--- src/rtl/cpu_types_pkg.sv ---
// cpu_types_pkg: hazard FSM state encoding and load-use depth limits.
package cpu_types_pkg;
  typedef enum logic [1:0] {RUN = 2'd0, LU = 2'd1, MWAIT = 2'd2} haz_state_t;
  localparam int HAZ_LU_MAX = 4;
  function automatic int haz_cnt_w(input int n);
    return $clog2(n + 1);
  endfunction
endpackage

--- src/rtl/haz_sat_cnt.sv ---
// haz_sat_cnt: W-bit event counter that sticks at all-ones.
module haz_sat_cnt #(
  parameter int W = 32
) (
  input  logic         clk,
  input  logic         rst_n,
  input  logic         inc_i,
  input  logic         clear_i,
  output logic [W-1:0] cnt_o
);
  logic [W-1:0] cnt_q, cnt_d;
  always_comb cnt_d = clear_i ? '0 : (inc_i && cnt_q != '1) ? cnt_q + 1'b1 : cnt_q;
  always_ff @(posedge clk or negedge rst_n)
    if (!rst_n) cnt_q <= '0;
    else cnt_q <= cnt_d;
  assign cnt_o = cnt_q;
endmodule

--- src/rtl/haz_ctrl.sv ---
// haz_ctrl: load-use stall, control-transfer flush and data-miss freeze control.
// Defining HAZ_PERF_CNT_EN adds saturating stall_cnt / flush_cnt outputs.
module haz_ctrl
  import cpu_types_pkg::*;
#(
  parameter int LU_STALL = 1,
  parameter int CNT_W    = 32
) (
  input  logic             CLK,
  input  logic             nRST,
  input  logic [31:0]      imemload_id,
  input  logic             memRead_ex,
  input  logic             memtoReg_ex,
  input  logic             datomic_ex,
  input  logic [4:0]       rt_ex,
  input  logic             branchSel,
  input  logic [1:0]       jump,
  input  logic             dmem_req_mem,
  input  logic             dhit,
  output logic             stall,
  output logic             flush_if,
  output logic             flush_id,
  output logic             flush_ex,
  output logic             freeze,
  output logic [1:0]       hstate
`ifdef HAZ_PERF_CNT_EN
  ,
  output logic [CNT_W-1:0] stall_cnt,
  output logic [CNT_W-1:0] flush_cnt
`endif
);
  localparam int LU_N = (LU_STALL < 1) ? 1 : (LU_STALL > HAZ_LU_MAX) ? HAZ_LU_MAX : LU_STALL;
  localparam int CW = haz_cnt_w(LU_N);
  localparam logic [CW-1:0] LOAD = CW'(LU_N - 1);
  haz_state_t state_q, state_d, ret_q, ret_d;
  logic [CW-1:0] cnt_q, cnt_d;
  logic hz, ctrl, frz, stall_c, flush_c;
  logic unused_bits;
  assign unused_bits = ^{imemload_id[31:26], imemload_id[15:0]};
  assign hz = (memRead_ex | (datomic_ex & memtoReg_ex)) & (rt_ex != 5'd0) &
              (rt_ex == imemload_id[25:21] | rt_ex == imemload_id[20:16]);
  assign ctrl = branchSel | (jump != 2'b00);
  assign frz = dmem_req_mem & ~dhit;
  // Freeze outranks everything; the cycle dhit returns only restores, hazards are re-evaluated after.
  always_comb begin
    state_d = state_q;
    ret_d = ret_q;
    cnt_d = cnt_q;
    stall_c = 1'b0;
    flush_c = 1'b0;
    if (frz) begin
      state_d = MWAIT;
      ret_d = (state_q == MWAIT) ? ret_q : state_q;
    end else if (state_q == MWAIT) begin
      flush_c = ctrl;
      state_d = ctrl ? RUN : ret_q;
      cnt_d = ctrl ? '0 : cnt_q;
      ret_d = RUN;
    end else if (ctrl) begin
      flush_c = 1'b1;
      state_d = RUN;
      cnt_d = '0;
    end else if (state_q == LU) begin
      stall_c = 1'b1;
      cnt_d = (cnt_q != '0) ? cnt_q - 1'b1 : '0;
      state_d = (cnt_q <= CW'(1)) ? RUN : LU;
    end else if (hz) begin
      stall_c = 1'b1;
      cnt_d = LOAD;
      state_d = (LU_N > 1) ? LU : RUN;
    end
  end
  always_ff @(posedge CLK or negedge nRST)
    if (!nRST) begin
      state_q <= RUN;
      ret_q <= RUN;
      cnt_q <= '0;
    end else begin
      state_q <= state_d;
      ret_q <= ret_d;
      cnt_q <= cnt_d;
    end
  assign stall = nRST & stall_c;
  assign flush_ex = nRST & stall_c;
  assign flush_if = nRST & flush_c;
  assign flush_id = nRST & flush_c;
  assign freeze = nRST & frz;
  assign hstate = nRST ? 2'(state_q) : 2'b00;
`ifdef HAZ_PERF_CNT_EN
  haz_sat_cnt #(.W(CNT_W)) u_stall_cnt (
    .clk(CLK), .rst_n(nRST), .inc_i(stall_c & ~frz), .clear_i(1'b0), .cnt_o(stall_cnt)
  );
  haz_sat_cnt #(.W(CNT_W)) u_flush_cnt (
    .clk(CLK), .rst_n(nRST), .inc_i(flush_c & ~frz), .clear_i(1'b0), .cnt_o(flush_cnt)
  );
`else
  localparam int unused_cnt_w = CNT_W;
`endif
endmodule

--- config.mk ---
export PLATFORM = asap7
export DESIGN_NAME = haz_ctrl
export DESIGN_NICKNAME = d
export VERILOG_FILES = /design/src/rtl/cpu_types_pkg.sv /design/src/rtl/haz_sat_cnt.sv /design/src/rtl/haz_ctrl.sv
export SDC_FILE = /design/constraint.sdc
export NUM_CORES = 1
export LEC_CHECK = 0
export BUFFER_PORTS_ARGS = -buffer_cell BUFx2_ASAP7_75t_R
export CAP_MARGIN = 10
export CORE_AREA = 1 1 5.2 5.4
export CORNER = BC
export CTS_CLUSTER_DIAMETER = 10
export DETAILED_ROUTE_END_ITERATION = 12
export DIE_AREA = 0 0 6.2 6.4
export PLACE_DENSITY = 0.81
export SYNTH_ARGS = -nofsm -noshare
export SYNTH_HDL_FRONTEND = slang
export SYNTH_SLANG_ARGS = --single-unit
--- constraint.sdc ---
# times in ps, capacitances in fF
create_clock -name CLK -period 485 [get_ports CLK]
set_clock_uncertainty 20 [all_clocks]
set_input_delay 48.5 -clock CLK [delete_from_list [all_inputs] [get_ports CLK]]
set_output_delay 48.5 -clock CLK [all_outputs]
set_load 2 [all_outputs]
After elaboration in Yosys (flattened, before gate mapping)
Cells that the tools add are included.
{ "word_totals": {"ramBits": 0, "mem_count": 0, "latch_bits": 0, "ff_bits": 4, "inputBits": 47, "mem_bits_ro": 0, "word_cells": 41, "out_inout_bits": 7} }
{ "op_classes": {"div_mod_pow": 0, "mux": 18, "n_eq_ne": 5, "reduce_logical": 5, "multipliers": 0, "n_addsub": 0, "n_shift": 0, "n_bitwise": 11, "magnitude_cmp": 0} }
{ "op_table": {"columns": ["operator", "count"], "rows": [
  ["$mux W2", 10],
  ["$eq A5 B5 Y1", 2],
  ["$reduce_bool A5 Y1", 2],
  ["$mux W1", 8],
  ["$and A1 B1 Y1", 7],
  ["$reduce_bool A2 Y1", 2],
  ["$or A1 B1 Y1", 3],
  ["$eq A2 B1 Y1 const B", 1],
  ["$eq A2 B2 Y1 const B", 1],
  ["$ne A2 B2 Y1 const B", 1],
  ["$reduce_and A2 Y1", 1],
  ["$not A1 Y1", 1]
]} }

Logic depth before layout (Yosys ltp)
Gate-level depths: netlist of the first run.
{ "logic_depth": {"word_depth": 10, "depth_mapped": 6, "depth_no_buf": 5} }

Least setup slack after synthesis of the first run
OpenSTA, ideal clock, no wires.
{ "synth_path": {"path_type": "input-to-output", "from": "input rt_ex[1]", "to": "output stall", "required_ps": 416.5, "t_arrival_ps": 181.9, "path_stages": 6, "n_path_buf": 1, "setup_slack_ps": 234.6, "cell_sequence": "XNOR2x2 > AND5x1 > OA211x2 > MAJx2 > AND4x2 > BUFx2"} }
{ "synth_between": {"elab_chain_len": 9, "elab_cells_between_ends": 12, "cone_classes": "eq/ne (2); mux (5); bitwise (4); reduce/logical (1)"} }
{ "synth_rtl": {"columns": ["item", "line_no", "text"], "rows": [
  ["start, declared", "haz_ctrl.sv:15", "input logic [4:0] rt_ex,"],
  ["$eq A5 B5 Y1 or $reduce_bool A5 Y1 (tied branches)", "haz_ctrl.sv:41, haz_ctrl.sv:40", null],
  ["$or A1 B1 Y1 or $and A1 B1 Y1 (tied branches)", "haz_ctrl.sv:41, haz_ctrl.sv:40", null],
  ["$and A1 B1 Y1 (*)", "haz_ctrl.sv:40", "assign hz = (memRead_ex | (datomic_ex & memtoReg_ex)) & (rt_ex != 5'd0) &"],
  ["$mux W1 (*)", "haz_ctrl.sv:67", "end else if (hz) begin"],
  ["$mux W1 (*)", "haz_ctrl.sv:63", "end else if (state_q == LU) begin"],
  ["$mux W1 (*)", "haz_ctrl.sv:59", "end else if (ctrl) begin"],
  ["$mux W1 (*)", "haz_ctrl.sv:54", "end else if (state_q == MWAIT) begin"],
  ["$mux W1 (*)", "haz_ctrl.sv:51", "if (frz) begin"],
  ["$and A1 B1 Y1 (*)", null, null],
  ["end, declared", "haz_ctrl.sv:20", "output logic stall,"]
]} }
Every way passes the cells marked *; elsewhere a longest branch is shown, timed or not.

Worst setup path in the final report of the first run
{ "layout_path": {"from": "input rt_ex[1]", "to": "output flush_ex"} }
{ "layout_between": {"elab_chain_len": 9, "elab_cells_between_ends": 12, "cone_classes": "eq/ne (2); mux (5); bitwise (4); reduce/logical (1)"} }
{ "layout_rtl": {"columns": ["item", "line_no", "text"], "rows": [
  ["$eq A5 B5 Y1 or $reduce_bool A5 Y1 (tied branches)", "haz_ctrl.sv:41, haz_ctrl.sv:40", null],
  ["$or A1 B1 Y1 or $and A1 B1 Y1 (tied branches)", "haz_ctrl.sv:41, haz_ctrl.sv:40", null],
  ["$and A1 B1 Y1 (*)", "haz_ctrl.sv:40", null],
  ["$mux W1 (*)", "haz_ctrl.sv:67", null],
  ["$mux W1 (*)", "haz_ctrl.sv:63", null],
  ["$mux W1 (*)", "haz_ctrl.sv:59", null],
  ["$mux W1 (*)", "haz_ctrl.sv:54", null],
  ["$mux W1 (*)", "haz_ctrl.sv:51", null],
  ["$and A1 B1 Y1 (*)", "haz_ctrl.sv:84", "assign flush_ex = nRST & stall_c;"],
  ["end, declared", "haz_ctrl.sv:23", "output logic flush_ex,"]
]} }
Marked as above.

==> results of run 1 <==
[where the power goes]
group,total [mW],internal [mW],switching [mW]
registers,0.00774,0.00742,0.000321
logic,0.0159,0.0102,0.00571
clock network,0.0129,0.00813,0.00479
[layer usage]
layer  vias to the layer above  track usage (%)  share of wire (%)
M1                         230                -                  -
M2                         249             8.13                 30
M3                          49             8.43                 43
M4                          12             4.09                 20
M5                           0             2.27                5.2
M6                           0                0                  0
M7                           -                0                  0
[sequential cells by signal, indices dropped and copies added, names as in the netlist]
signal,cells
ret_q,2
state_q,2
[synthesized netlist by cell type]
library cell	count
AND4x2	1
OR5x1	1
AND2x2	3
AO221x1	1
TIEHIx1	1
NAND2x1	2
AOI22x1	1
MAJx2	1
OR4x1	1
OR3x1	2
DFFASRHQNx1	4
BUFx2	2
XNOR2x2	11
AND5x1	2
NAND3x1	1
AOI21x1	1
AND3x1	3
OR3x2	1
INVx1	5
OA211x2	1
AO21x1	2
[worst max path at each step]
stage | to | depth (start not counted) | slack, ps
final | flush_ex | 7 | 220
after global routing | flush_ex | 7 | 216
after CTS | flush_ex | 7 | 219
after global placement | flush_ex | 7 | 220
after floorplan | stall | 6 | 235
after detailed placement | flush_ex | 7 | 219
[worst max-delay path: cells and delay by family]
kind	cells	cell delay, ps
and+or+nand+nor	2	55
buffers and inverters	2	30
AOI/OAI and AO/OA	1	24
xor gates and xnor gates	1	21
adders and majority gates	1	18
[final cells by class]
cell class | count | area (sq um)
multi-input cells | 35 | 4.30
clock buffers | 3 | 0.219
tie cells | 4 | 0.175
fillers | 105 | 8.34
flip-flops and latches | 4 | 1.52
repair buffers | 31 | 2.26
inverters | 5 | 0.219
well taps | 32 | 0.933
[cell families after synthesis]
group	Yosys count	share of synthesized area, %
AND/OR/NAND/NOR	17	27.4
other	1	0.703
adder cells (fa/ha/maj)	1	2.11
XOR/XNOR	11	28.3
AO/OA/AOI/OAI	6	11.2
flip-flops	4	24.4
buffers and inverters	7	5.85
[metrics by stage]
step | hold slack, ps | cells | utilization (%)
detailed placement | 19.1 | 111 | 52.4
CTS | 1.58 | 114 | 53.6
global placement | 19.2 | 111 | 52.4
global route | 0.403 | 114 | 53.6
floorplan | 11.6 | 50 | -
finish | 1.36 | 114 | 53.6
==> flow_metrics.py, run 1 <==
metrics = {
    "critical_path": {
        "start_kind": "primary input",
        "cp-end-kind": "output port",
        "critical_path_required_ps": 417,
        "crit_path_top_delay_cell": "AND5x1",
        "path_max_fanout": 3,
        "cpMostUsedCell": "BUFx2",
        "crit_path_cell_trace": "BUFx2 -> XNOR2x2 -> AND5x1 -> OA211x2 -> MAJx2 -> AND4x2 -> BUFx2",
        "arrival_ps": 197,
        "max_stage_delay_ps": 29,
        "startpoint": "rt_ex[1]",
        "reg2reg_to": "state_q[1]",
        "reg2reg_from": "state_q[0]",
        "r2r_cells": 3,
        "critical_path_class": "primary input to output port",
        "rrSetupSlack_ps": 327,
    },
    "finish": {
        "final_common_cell": "BUFx2",
        "postLayoutCellArea_sq_um": 9.62,
        "fin_nets": 131,
        "layout_common_cells": "BUFx2 (34), XNOR2x2 (11), INVx1 (5), DFFASRHQNx1 (4), TIEHIx1 (4)",
        "drive_gt1_share_pct": 63.4,
        "synthToLayoutAreaGrowth_pct": 54.6,
        "antenna_cells": 0,
    },
    "timing": {
        "finalCritPeriodShare_pct": 54.7,
        "fin_tns_setup_ps": 0,
        "fmax_mhz": 3770,
        "setup_violations": 0,
        "grt_setup_unrepaired": "no",
        "fin_crit_ps": 265,
        "relSlewSlack_pct": 87.1,
        "hold_violations": 0,
        "worst_slew_pin_slew_ps": 41.4,
        "slew_viol_final": 0,
        "worst_slack_ps": 220,
    },
    "die": {
        "die_x_um": 6.20,
        "fp-row-count": 16,
        "num_io_pins": 54,
        "core_region_area_sq_um": 18.0,
        "start_util_pct": 34.7,
        "die-area_sq_um": 39.7,
        "dieHeight_um": 6.40,
    },
    "cts": {
        "cts_max_level": 1,
        "numCtsBuffers": 3,
        "clockRootBuffer": "BUFx2",
        "clock-sinks": 4,
        "cts_buffer_depth": 2,
        "clk_pin_slew_ps": 7,
        "cts-hold-fix-buffers": 0,
        "clk_latency_ps": 25,
        "cts_tree": "built",
        "post-cts-setup-buffers": 0,
        "cts_resized": 0,
    },
    "place": {
        "portBuffers": 31,
        "dpl_cell_area_sq_um": 9.40,
        "hpwl_um": 126,
        "post-place-ws_ps": 219,
        "gp_congestion": 0.499,
    },
    "logic_synthesis": {
        "post-synth-top-area-cell": "XNOR2x2",
        "synth_top_area_share_pct": 28.3,
        "syn_avg_cell_area_sq_um": 0.132,
        "syn-cell-area_sq_um": 6.23,
        "yosys_register_bits": 4,
        "netlist_instances": 47,
        "synth_area_leaders": "XNOR2x2 (28%), DFFASRHQNx1 (24%), AND2x2 (4.2%), AND3x1 (4.2%), AND5x1 (3.7%)",
        "ys_warn_count": 1,
        "synth_seq_area_share_pct": 24.4,
        "yosys.cell_types.count": 21,
    },
    "job": {
        "max_cap_viol_count": 0,
    },
    "run_status": {
        "status": "finished, final reports clean",
    },
    "grt": {
        "grt_start_max_net_pins": 10,
        "grt_usage_pct": 4.59,
        "grt_pass1_vias": 602,
        "overflow": 0,
        "grt_pass1_wl_um": 232,
    },
    "detailed_routing": {
        "post-route-drc-count": 0,
        "ant_nets": 0,
        "via_per_inst": 4.74,
        "wl_m3_um": 58,
        "vias": 540,
        "routed_wl_um": 135,
        "m2Wirelength_um": 41,
        "drt_iter0_markers": 6,
        "m4_length_um": 27,
        "wl_per_cell_um": 1.18,
        "drtPass1Iterations": 4,
    },
    "power": {
        "p_leak_nw": 5.54,
        "peakVddDrop_mv": 1.03,
        "power_density_nw_per_um2": 3800,
        "total_power_mw": 0.0366,
    },
    "hold_path": {
        "hp-class": "primary input to asynchronous set/reset pin",
    },
}
Note: power is estimated with default switching activity, not from simulation.
==> inputs of run 2 (changes only) <==
Settings changed: CORE_AREA 1 1 5.2 5.4 to 1 1 5.4 5.6, DIE_AREA 0 0 6.2 6.4 to 0 0 6.4 6.6, PLACE_DENSITY 0.81 to 0.75.
Clock period 485 ps to 269 ps, I/O delays scaled along.
==> flow_metrics.py, run 2 (synthesis results as in run 1) <==
metrics = {
    "run_status": {
        "status": "finished, final reports clean",
    },
    "finish": {
        "drive_gt1_share_pct": 64.3,
        "synthToLayoutAreaGrowth_pct": 56.9,
        "utilization_pct": 51.7,
        "layout_common_cells": "BUFx2 (36), XNOR2x2 (11), INVx1 (5), DFFASRHQNx1 (4), TIEHIx1 (4)",
        "final_common_cell": "BUFx2",
        "multi_input_area_sq_um": 4.30,
        "nFillCells": 121,
        "register_area_sq_um": 1.52,
        "reg_top3": "ret_q x2, state_q x2",
        "fin_nets": 133,
        "antenna_cells": 0,
    },
    "critical_path": {
        "start_kind": "primary input",
        "arrival_ps": 175,
        "cp-end-kind": "output port",
        "critical_path_required_ps": 222,
        "path_max_fanout": 3,
        "critical_path_class": "primary input to output port",
    },
    "place": {
        "post-place-ws_ps": 46.5,
        "gp_congestion": 0.497,
        "portBuffers": 31,
        "hpwl_um": 129,
    },
    "cts": {
        "post-cts-setup-buffers": 0,
        "numCtsBuffers": 3,
        "clockRootBuffer": "BUFx2",
        "cts_tree": "built",
        "clk_pin_slew_ps": 7,
        "cts_max_level": 1,
        "cts_buffer_depth": 2,
        "clock-sinks": 4,
        "clk_latency_ps": 25,
    },
    "detailed_routing": {
        "vias": 543,
        "routed_wl_um": 143,
        "wl_per_cell_um": 1.23,
        "drtPass1Iterations": 2,
        "ant_nets": 0,
        "m4_length_um": 23,
        "m2Wirelength_um": 48,
        "drt_iter0_markers": 22,
        "post-route-drc-count": 0,
        "wl_m3_um": 61,
        "via_per_inst": 4.68,
    },
    "grt": {
        "grt_pass1_vias": 598,
        "grt_pass1_wl_um": 240,
        "grt_usage_pct": 4.54,
        "overflow": 0,
        "grt_start_max_net_pins": 7,
    },
    "timing": {
        "worst_slack_ps": 47.0,
        "relSlewSlack_pct": 87.0,
        "fmax_mhz": 4500,
        "finalCritPeriodShare_pct": 82.5,
        "worst_slew_pin_slew_ps": 41.8,
        "fin_crit_ps": 222,
        "hold_violations": 0,
        "fin_tns_setup_ps": 0,
        "grt_setup_unrepaired": "no",
        "slew_viol_final": 0,
        "setup_violations": 0,
    },
    "hold_path": {
        "hp-class": "primary input to flip-flop",
    },
    "die": {
        "start_util_pct": 32.9,
        "die-area_sq_um": 42.2,
        "core_region_area_sq_um": 18.9,
        "fp-row-count": 16,
        "die_x_um": 6.40,
        "dieHeight_um": 6.60,
        "num_io_pins": 54,
    },
    "power": {
        "p_clk_share_pct": 35.1,
        "power_frac_comb_pct": 44.0,
        "peakVddDrop_mv": 1.72,
        "power_switching_mw": 0.0198,
        "switching_share_pct": 29.7,
        "internal-power_mw": 0.0470,
        "p_leak_nw": 5.63,
        "power_density_nw_per_um2": 6840,
        "power_frac_seq_pct": 20.9,
    },
    "job": {
        "max_cap_viol_count": 0,
    },
}
==> run 2: path summary, 6_finish.rpt <==
path	start	endpoint	slack (ps)	depth (start not counted)
setup / recovery	rt_ex[1]	flush_ex	47	7
min in group asynchronous	nRST	ret_q[1]	5	3
max in group asynchronous	nRST	ret_q[0]	210	3
hold reg to reg	ret_q[0]	ret_q[0]	20	1
hold / removal	dmem_req_mem	state_q[1]	3	3
setup reg to reg	state_q[0]	state_q[1]	111	3
==> run 2: area by class of cell <==
class | instances | share of cell area, %
Multi-Input combinational cell | 35 | 44.0
Timing Repair Buffer | 33 | 24.6
Sequential cell | 4 | 15.5
Tap cell | 32 | 9.55
Clock buffer | 3 | 2.24
Inverter | 5 | 2.24
Tie cell | 4 | 1.79
==> run 2: worst max-delay path: stages <==
cell     delay (ps)
BUFx2            14
XNOR2x2          21
AND5x1           29
OA211x2          24
MAJx2            18
AND4x2           25
BUFx2            16
==> run 2: power by group through the flow <==
stage | clock, mW | sequential [mW] | combinational (mW)
global placement | 0 | 0.0141 | 0.0287
floorplan | 0 | 0.0141 | 0.0168
finish | 0.0234 | 0.0140 | 0.0294
global route | 0.0253 | 0.0140 | 0.0307
CTS | 0.0236 | 0.0140 | 0.0296
detailed placement | 0 | 0.0142 | 0.0289
==> run 2: layer usage <==
metal	vias up	part of all wire [%]	global-route usage [%]
M7	-	0	0
M6	0	0	0
M5	0	5.6	2.51
M4	10	16	4.12
M3	39	43	8.64
M2	260	34	7.27
M1	234	-	-
==> run 2: what timing repair did <==
item / CTS / global route
setup endpoints to repair: 0 / 0
endpoints found under the hold margin: 4 / 0
gates resized for setup: 0 / 0
hold buffers: 2 / 0
==> run 2: through the flow <==
step           area (sq um)  hold slack [ps]  total power, mW  std cells
6_report               9.77             3.40           0.0668        116
5_1_grt                9.77             3.81           0.0700        116
4_1_cts                9.77             3.11           0.0672        116
3_5_place_dp           9.40             12.2           0.0430        111
3_3_place_gp           9.40             11.9           0.0428        111
2_1_floorplan          6.36            -10.0           0.0309         50
==> inputs of run 3 (changes only) <==
Clock period 269 ps to 210 ps, I/O delays scaled along.
==> flow_metrics.py, run 3 (synthesis results as in run 1) <==
metrics = {
    "run_status": {
        "status": "finished, final reports clean",
    },
    "cts": {
        "clockRootBuffer": "BUFx2",
        "cts_resized": 0,
        "post-cts-setup-buffers": 0,
        "numCtsBuffers": 3,
        "clk_latency_ps": 26,
        "clock-sinks": 4,
        "cts_max_level": 1,
        "cts_tree": "built",
        "clk_pin_slew_ps": 7,
        "cts_buffer_depth": 2,
    },
    "detailed_routing": {
        "post-route-drc-count": 0,
        "m2Wirelength_um": 48,
        "wl_per_cell_um": 1.19,
        "via_per_inst": 4.61,
        "vias": 553,
        "m4_length_um": 21,
        "routed_wl_um": 143,
        "wl_m3_um": 63,
        "drtPass1Iterations": 2,
        "drt_iter0_markers": 10,
        "ant_nets": 0,
    },
    "grt": {
        "overflow": 0,
        "grt_usage_pct": 4.47,
        "grt_pass1_vias": 607,
        "grt_pass1_wl_um": 237,
        "grt_start_max_net_pins": 7,
    },
    "critical_path": {
        "path_max_fanout": 3,
        "max_stage_delay_ps": 29,
        "path_delay_family": "simple AND/OR/NAND/NOR gates",
        "cpMostUsedCell": "BUFx2",
        "crit_path_top_delay_cell": "AND5x1",
        "crit_path_cell_trace": "BUFx2 -> XNOR2x2 -> AND5x1 -> OA211x2 -> MAJx2 -> AND4x2 -> BUFx2",
        "reg2reg_to": "state_q[1]",
        "start_kind": "primary input",
        "critical_path_required_ps": 169,
        "reg2reg_from": "state_q[0]",
        "cp-end-kind": "output port",
        "r2r_cells": 4,
        "arrival_ps": 167,
        "critical_path_class": "primary input to output port",
        "rrSetupSlack_ps": 48,
        "cp.buffers_inverters": 2,
    },
    "die": {
        "start_util_pct": 32.9,
        "die-area_sq_um": 42.2,
        "core_region_area_sq_um": 18.9,
        "die_x_um": 6.40,
        "fp-row-count": 16,
        "dieHeight_um": 6.60,
        "num_io_pins": 54,
    },
    "timing": {
        "fin_tns_setup_ps": 0,
        "fmax_mhz": 4810,
        "finalCritPeriodShare_pct": 98.9,
        "slew_viol_final": 0,
        "worst_slew_pin_slew_ps": 42.4,
        "setup_violations": 0,
        "fin_crit_ps": 208,
        "hold_violations": 0,
        "whs_ps": 5.57,
        "relSlewSlack_pct": 86.8,
        "grt_setup_unrepaired": "yes",
    },
    "finish": {
        "synthToLayoutAreaGrowth_pct": 62.1,
        "drive_gt1_share_pct": 65.9,
        "layout_common_cells": "BUFx2 (38), XNOR2x2 (11), INVx1 (5), DFFASRHQNx1 (4), TIEHIx1 (4)",
        "multi_input_area_sq_um": 4.30,
        "final_common_cell": "BUFx2",
        "reg_top3": "ret_q x2, state_q x2",
        "fin_nets": 137,
        "nFillCells": 110,
        "antenna_cells": 0,
        "layoutNonFillerInstCount": 120,
        "register_area_sq_um": 1.52,
    },
    "hold_path": {
        "hold_path.startpoint": "dhit",
        "hold_depth": 4,
        "whs_endpoint": "state_q[1]",
        "hp-class": "primary input to flip-flop",
    },
    "power": {
        "power_density_nw_per_um2": 8670,
        "p_leak_nw": 5.92,
        "peakVddDrop_mv": 2.18,
    },
    "job": {
        "max_cap_viol_count": 0,
    },
    "place": {
        "placedCellCount": 113,
        "hpwl_um": 127,
        "gp_congestion": 0.498,
        "portBuffers": 31,
    },
}
run 3: per-layer routing:
layer / track usage, % / up-vias / share of wire [%]
M7: 0 / - / 0
M6: 0 / 0 / 0
M5: 3.03 / 0 / 6.3
M4: 3.14 / 10 / 15
M3: 8.49 / 37 / 44
M2: 7.54 / 264 / 34
M1: - / 242 / -
run 3: layout make-up:
class | instances | share of cell area, %
Tie cell | 4 | 1.73
Tap cell | 32 | 9.25
Sequential cell | 4 | 15.0
Clock buffer | 3 | 2.17
Inverter | 5 | 2.17
Timing Repair Buffer | 37 | 27.0
Multi-Input combinational cell | 35 | 42.6
run 3: repair_timing:
item,in CTS,in global routing
hold endpoints to repair,5,0
endpoints found under the setup margin,0,2
hold buffers,4,0
run 3: report_power, final:
part | switching [mW] | leakage [nW] | internal (mW)
Combinational | 0.0137 | 5.38 | 0.0252
Sequential | 0.000758 | 0.408 | 0.0171
Clock | 0.0119 | 0.130 | 0.0188
Total | 0.0263 | 5.92 | 0.0612
run 3: worst register-to-register path: cells and delay by family, from the launching register on:
family / cells / stage delay, ps
DFF: 1 / 52
and+or+nand+nor: 2 / 42
buffers and inverters: 2 / 35
run 3: metrics by stage:
step / worst slack (ps) / power, mW / area [sq um] / util, %
after floorplan: 14.6 / 0.0396 / 6.36 / -
after global placement: 2.30 / 0.0553 / 9.58 / 50.7
after detailed placement: 1.74 / 0.0556 / 9.58 / 50.7
after CTS: 1.70 / 0.0880 / 10.1 / 53.4
after global routing: -0.797 / 0.0908 / 10.1 / 53.4
final: 2.22 / 0.0875 / 10.1 / 53.4
run 3: worst max path at each step:
stage,endpoint,startpoint,cells after the start
2_1_floorplan,stall,rt_ex[1],6
3_3_place_gp,flush_ex,rt_ex[1],7
3_5_place_dp,flush_ex,rt_ex[1],7
4_1_cts,flush_ex,rt_ex[1],7
5_1_grt,flush_ex,rt_ex[1],7
6_report,flush_ex,rt_ex[0],7
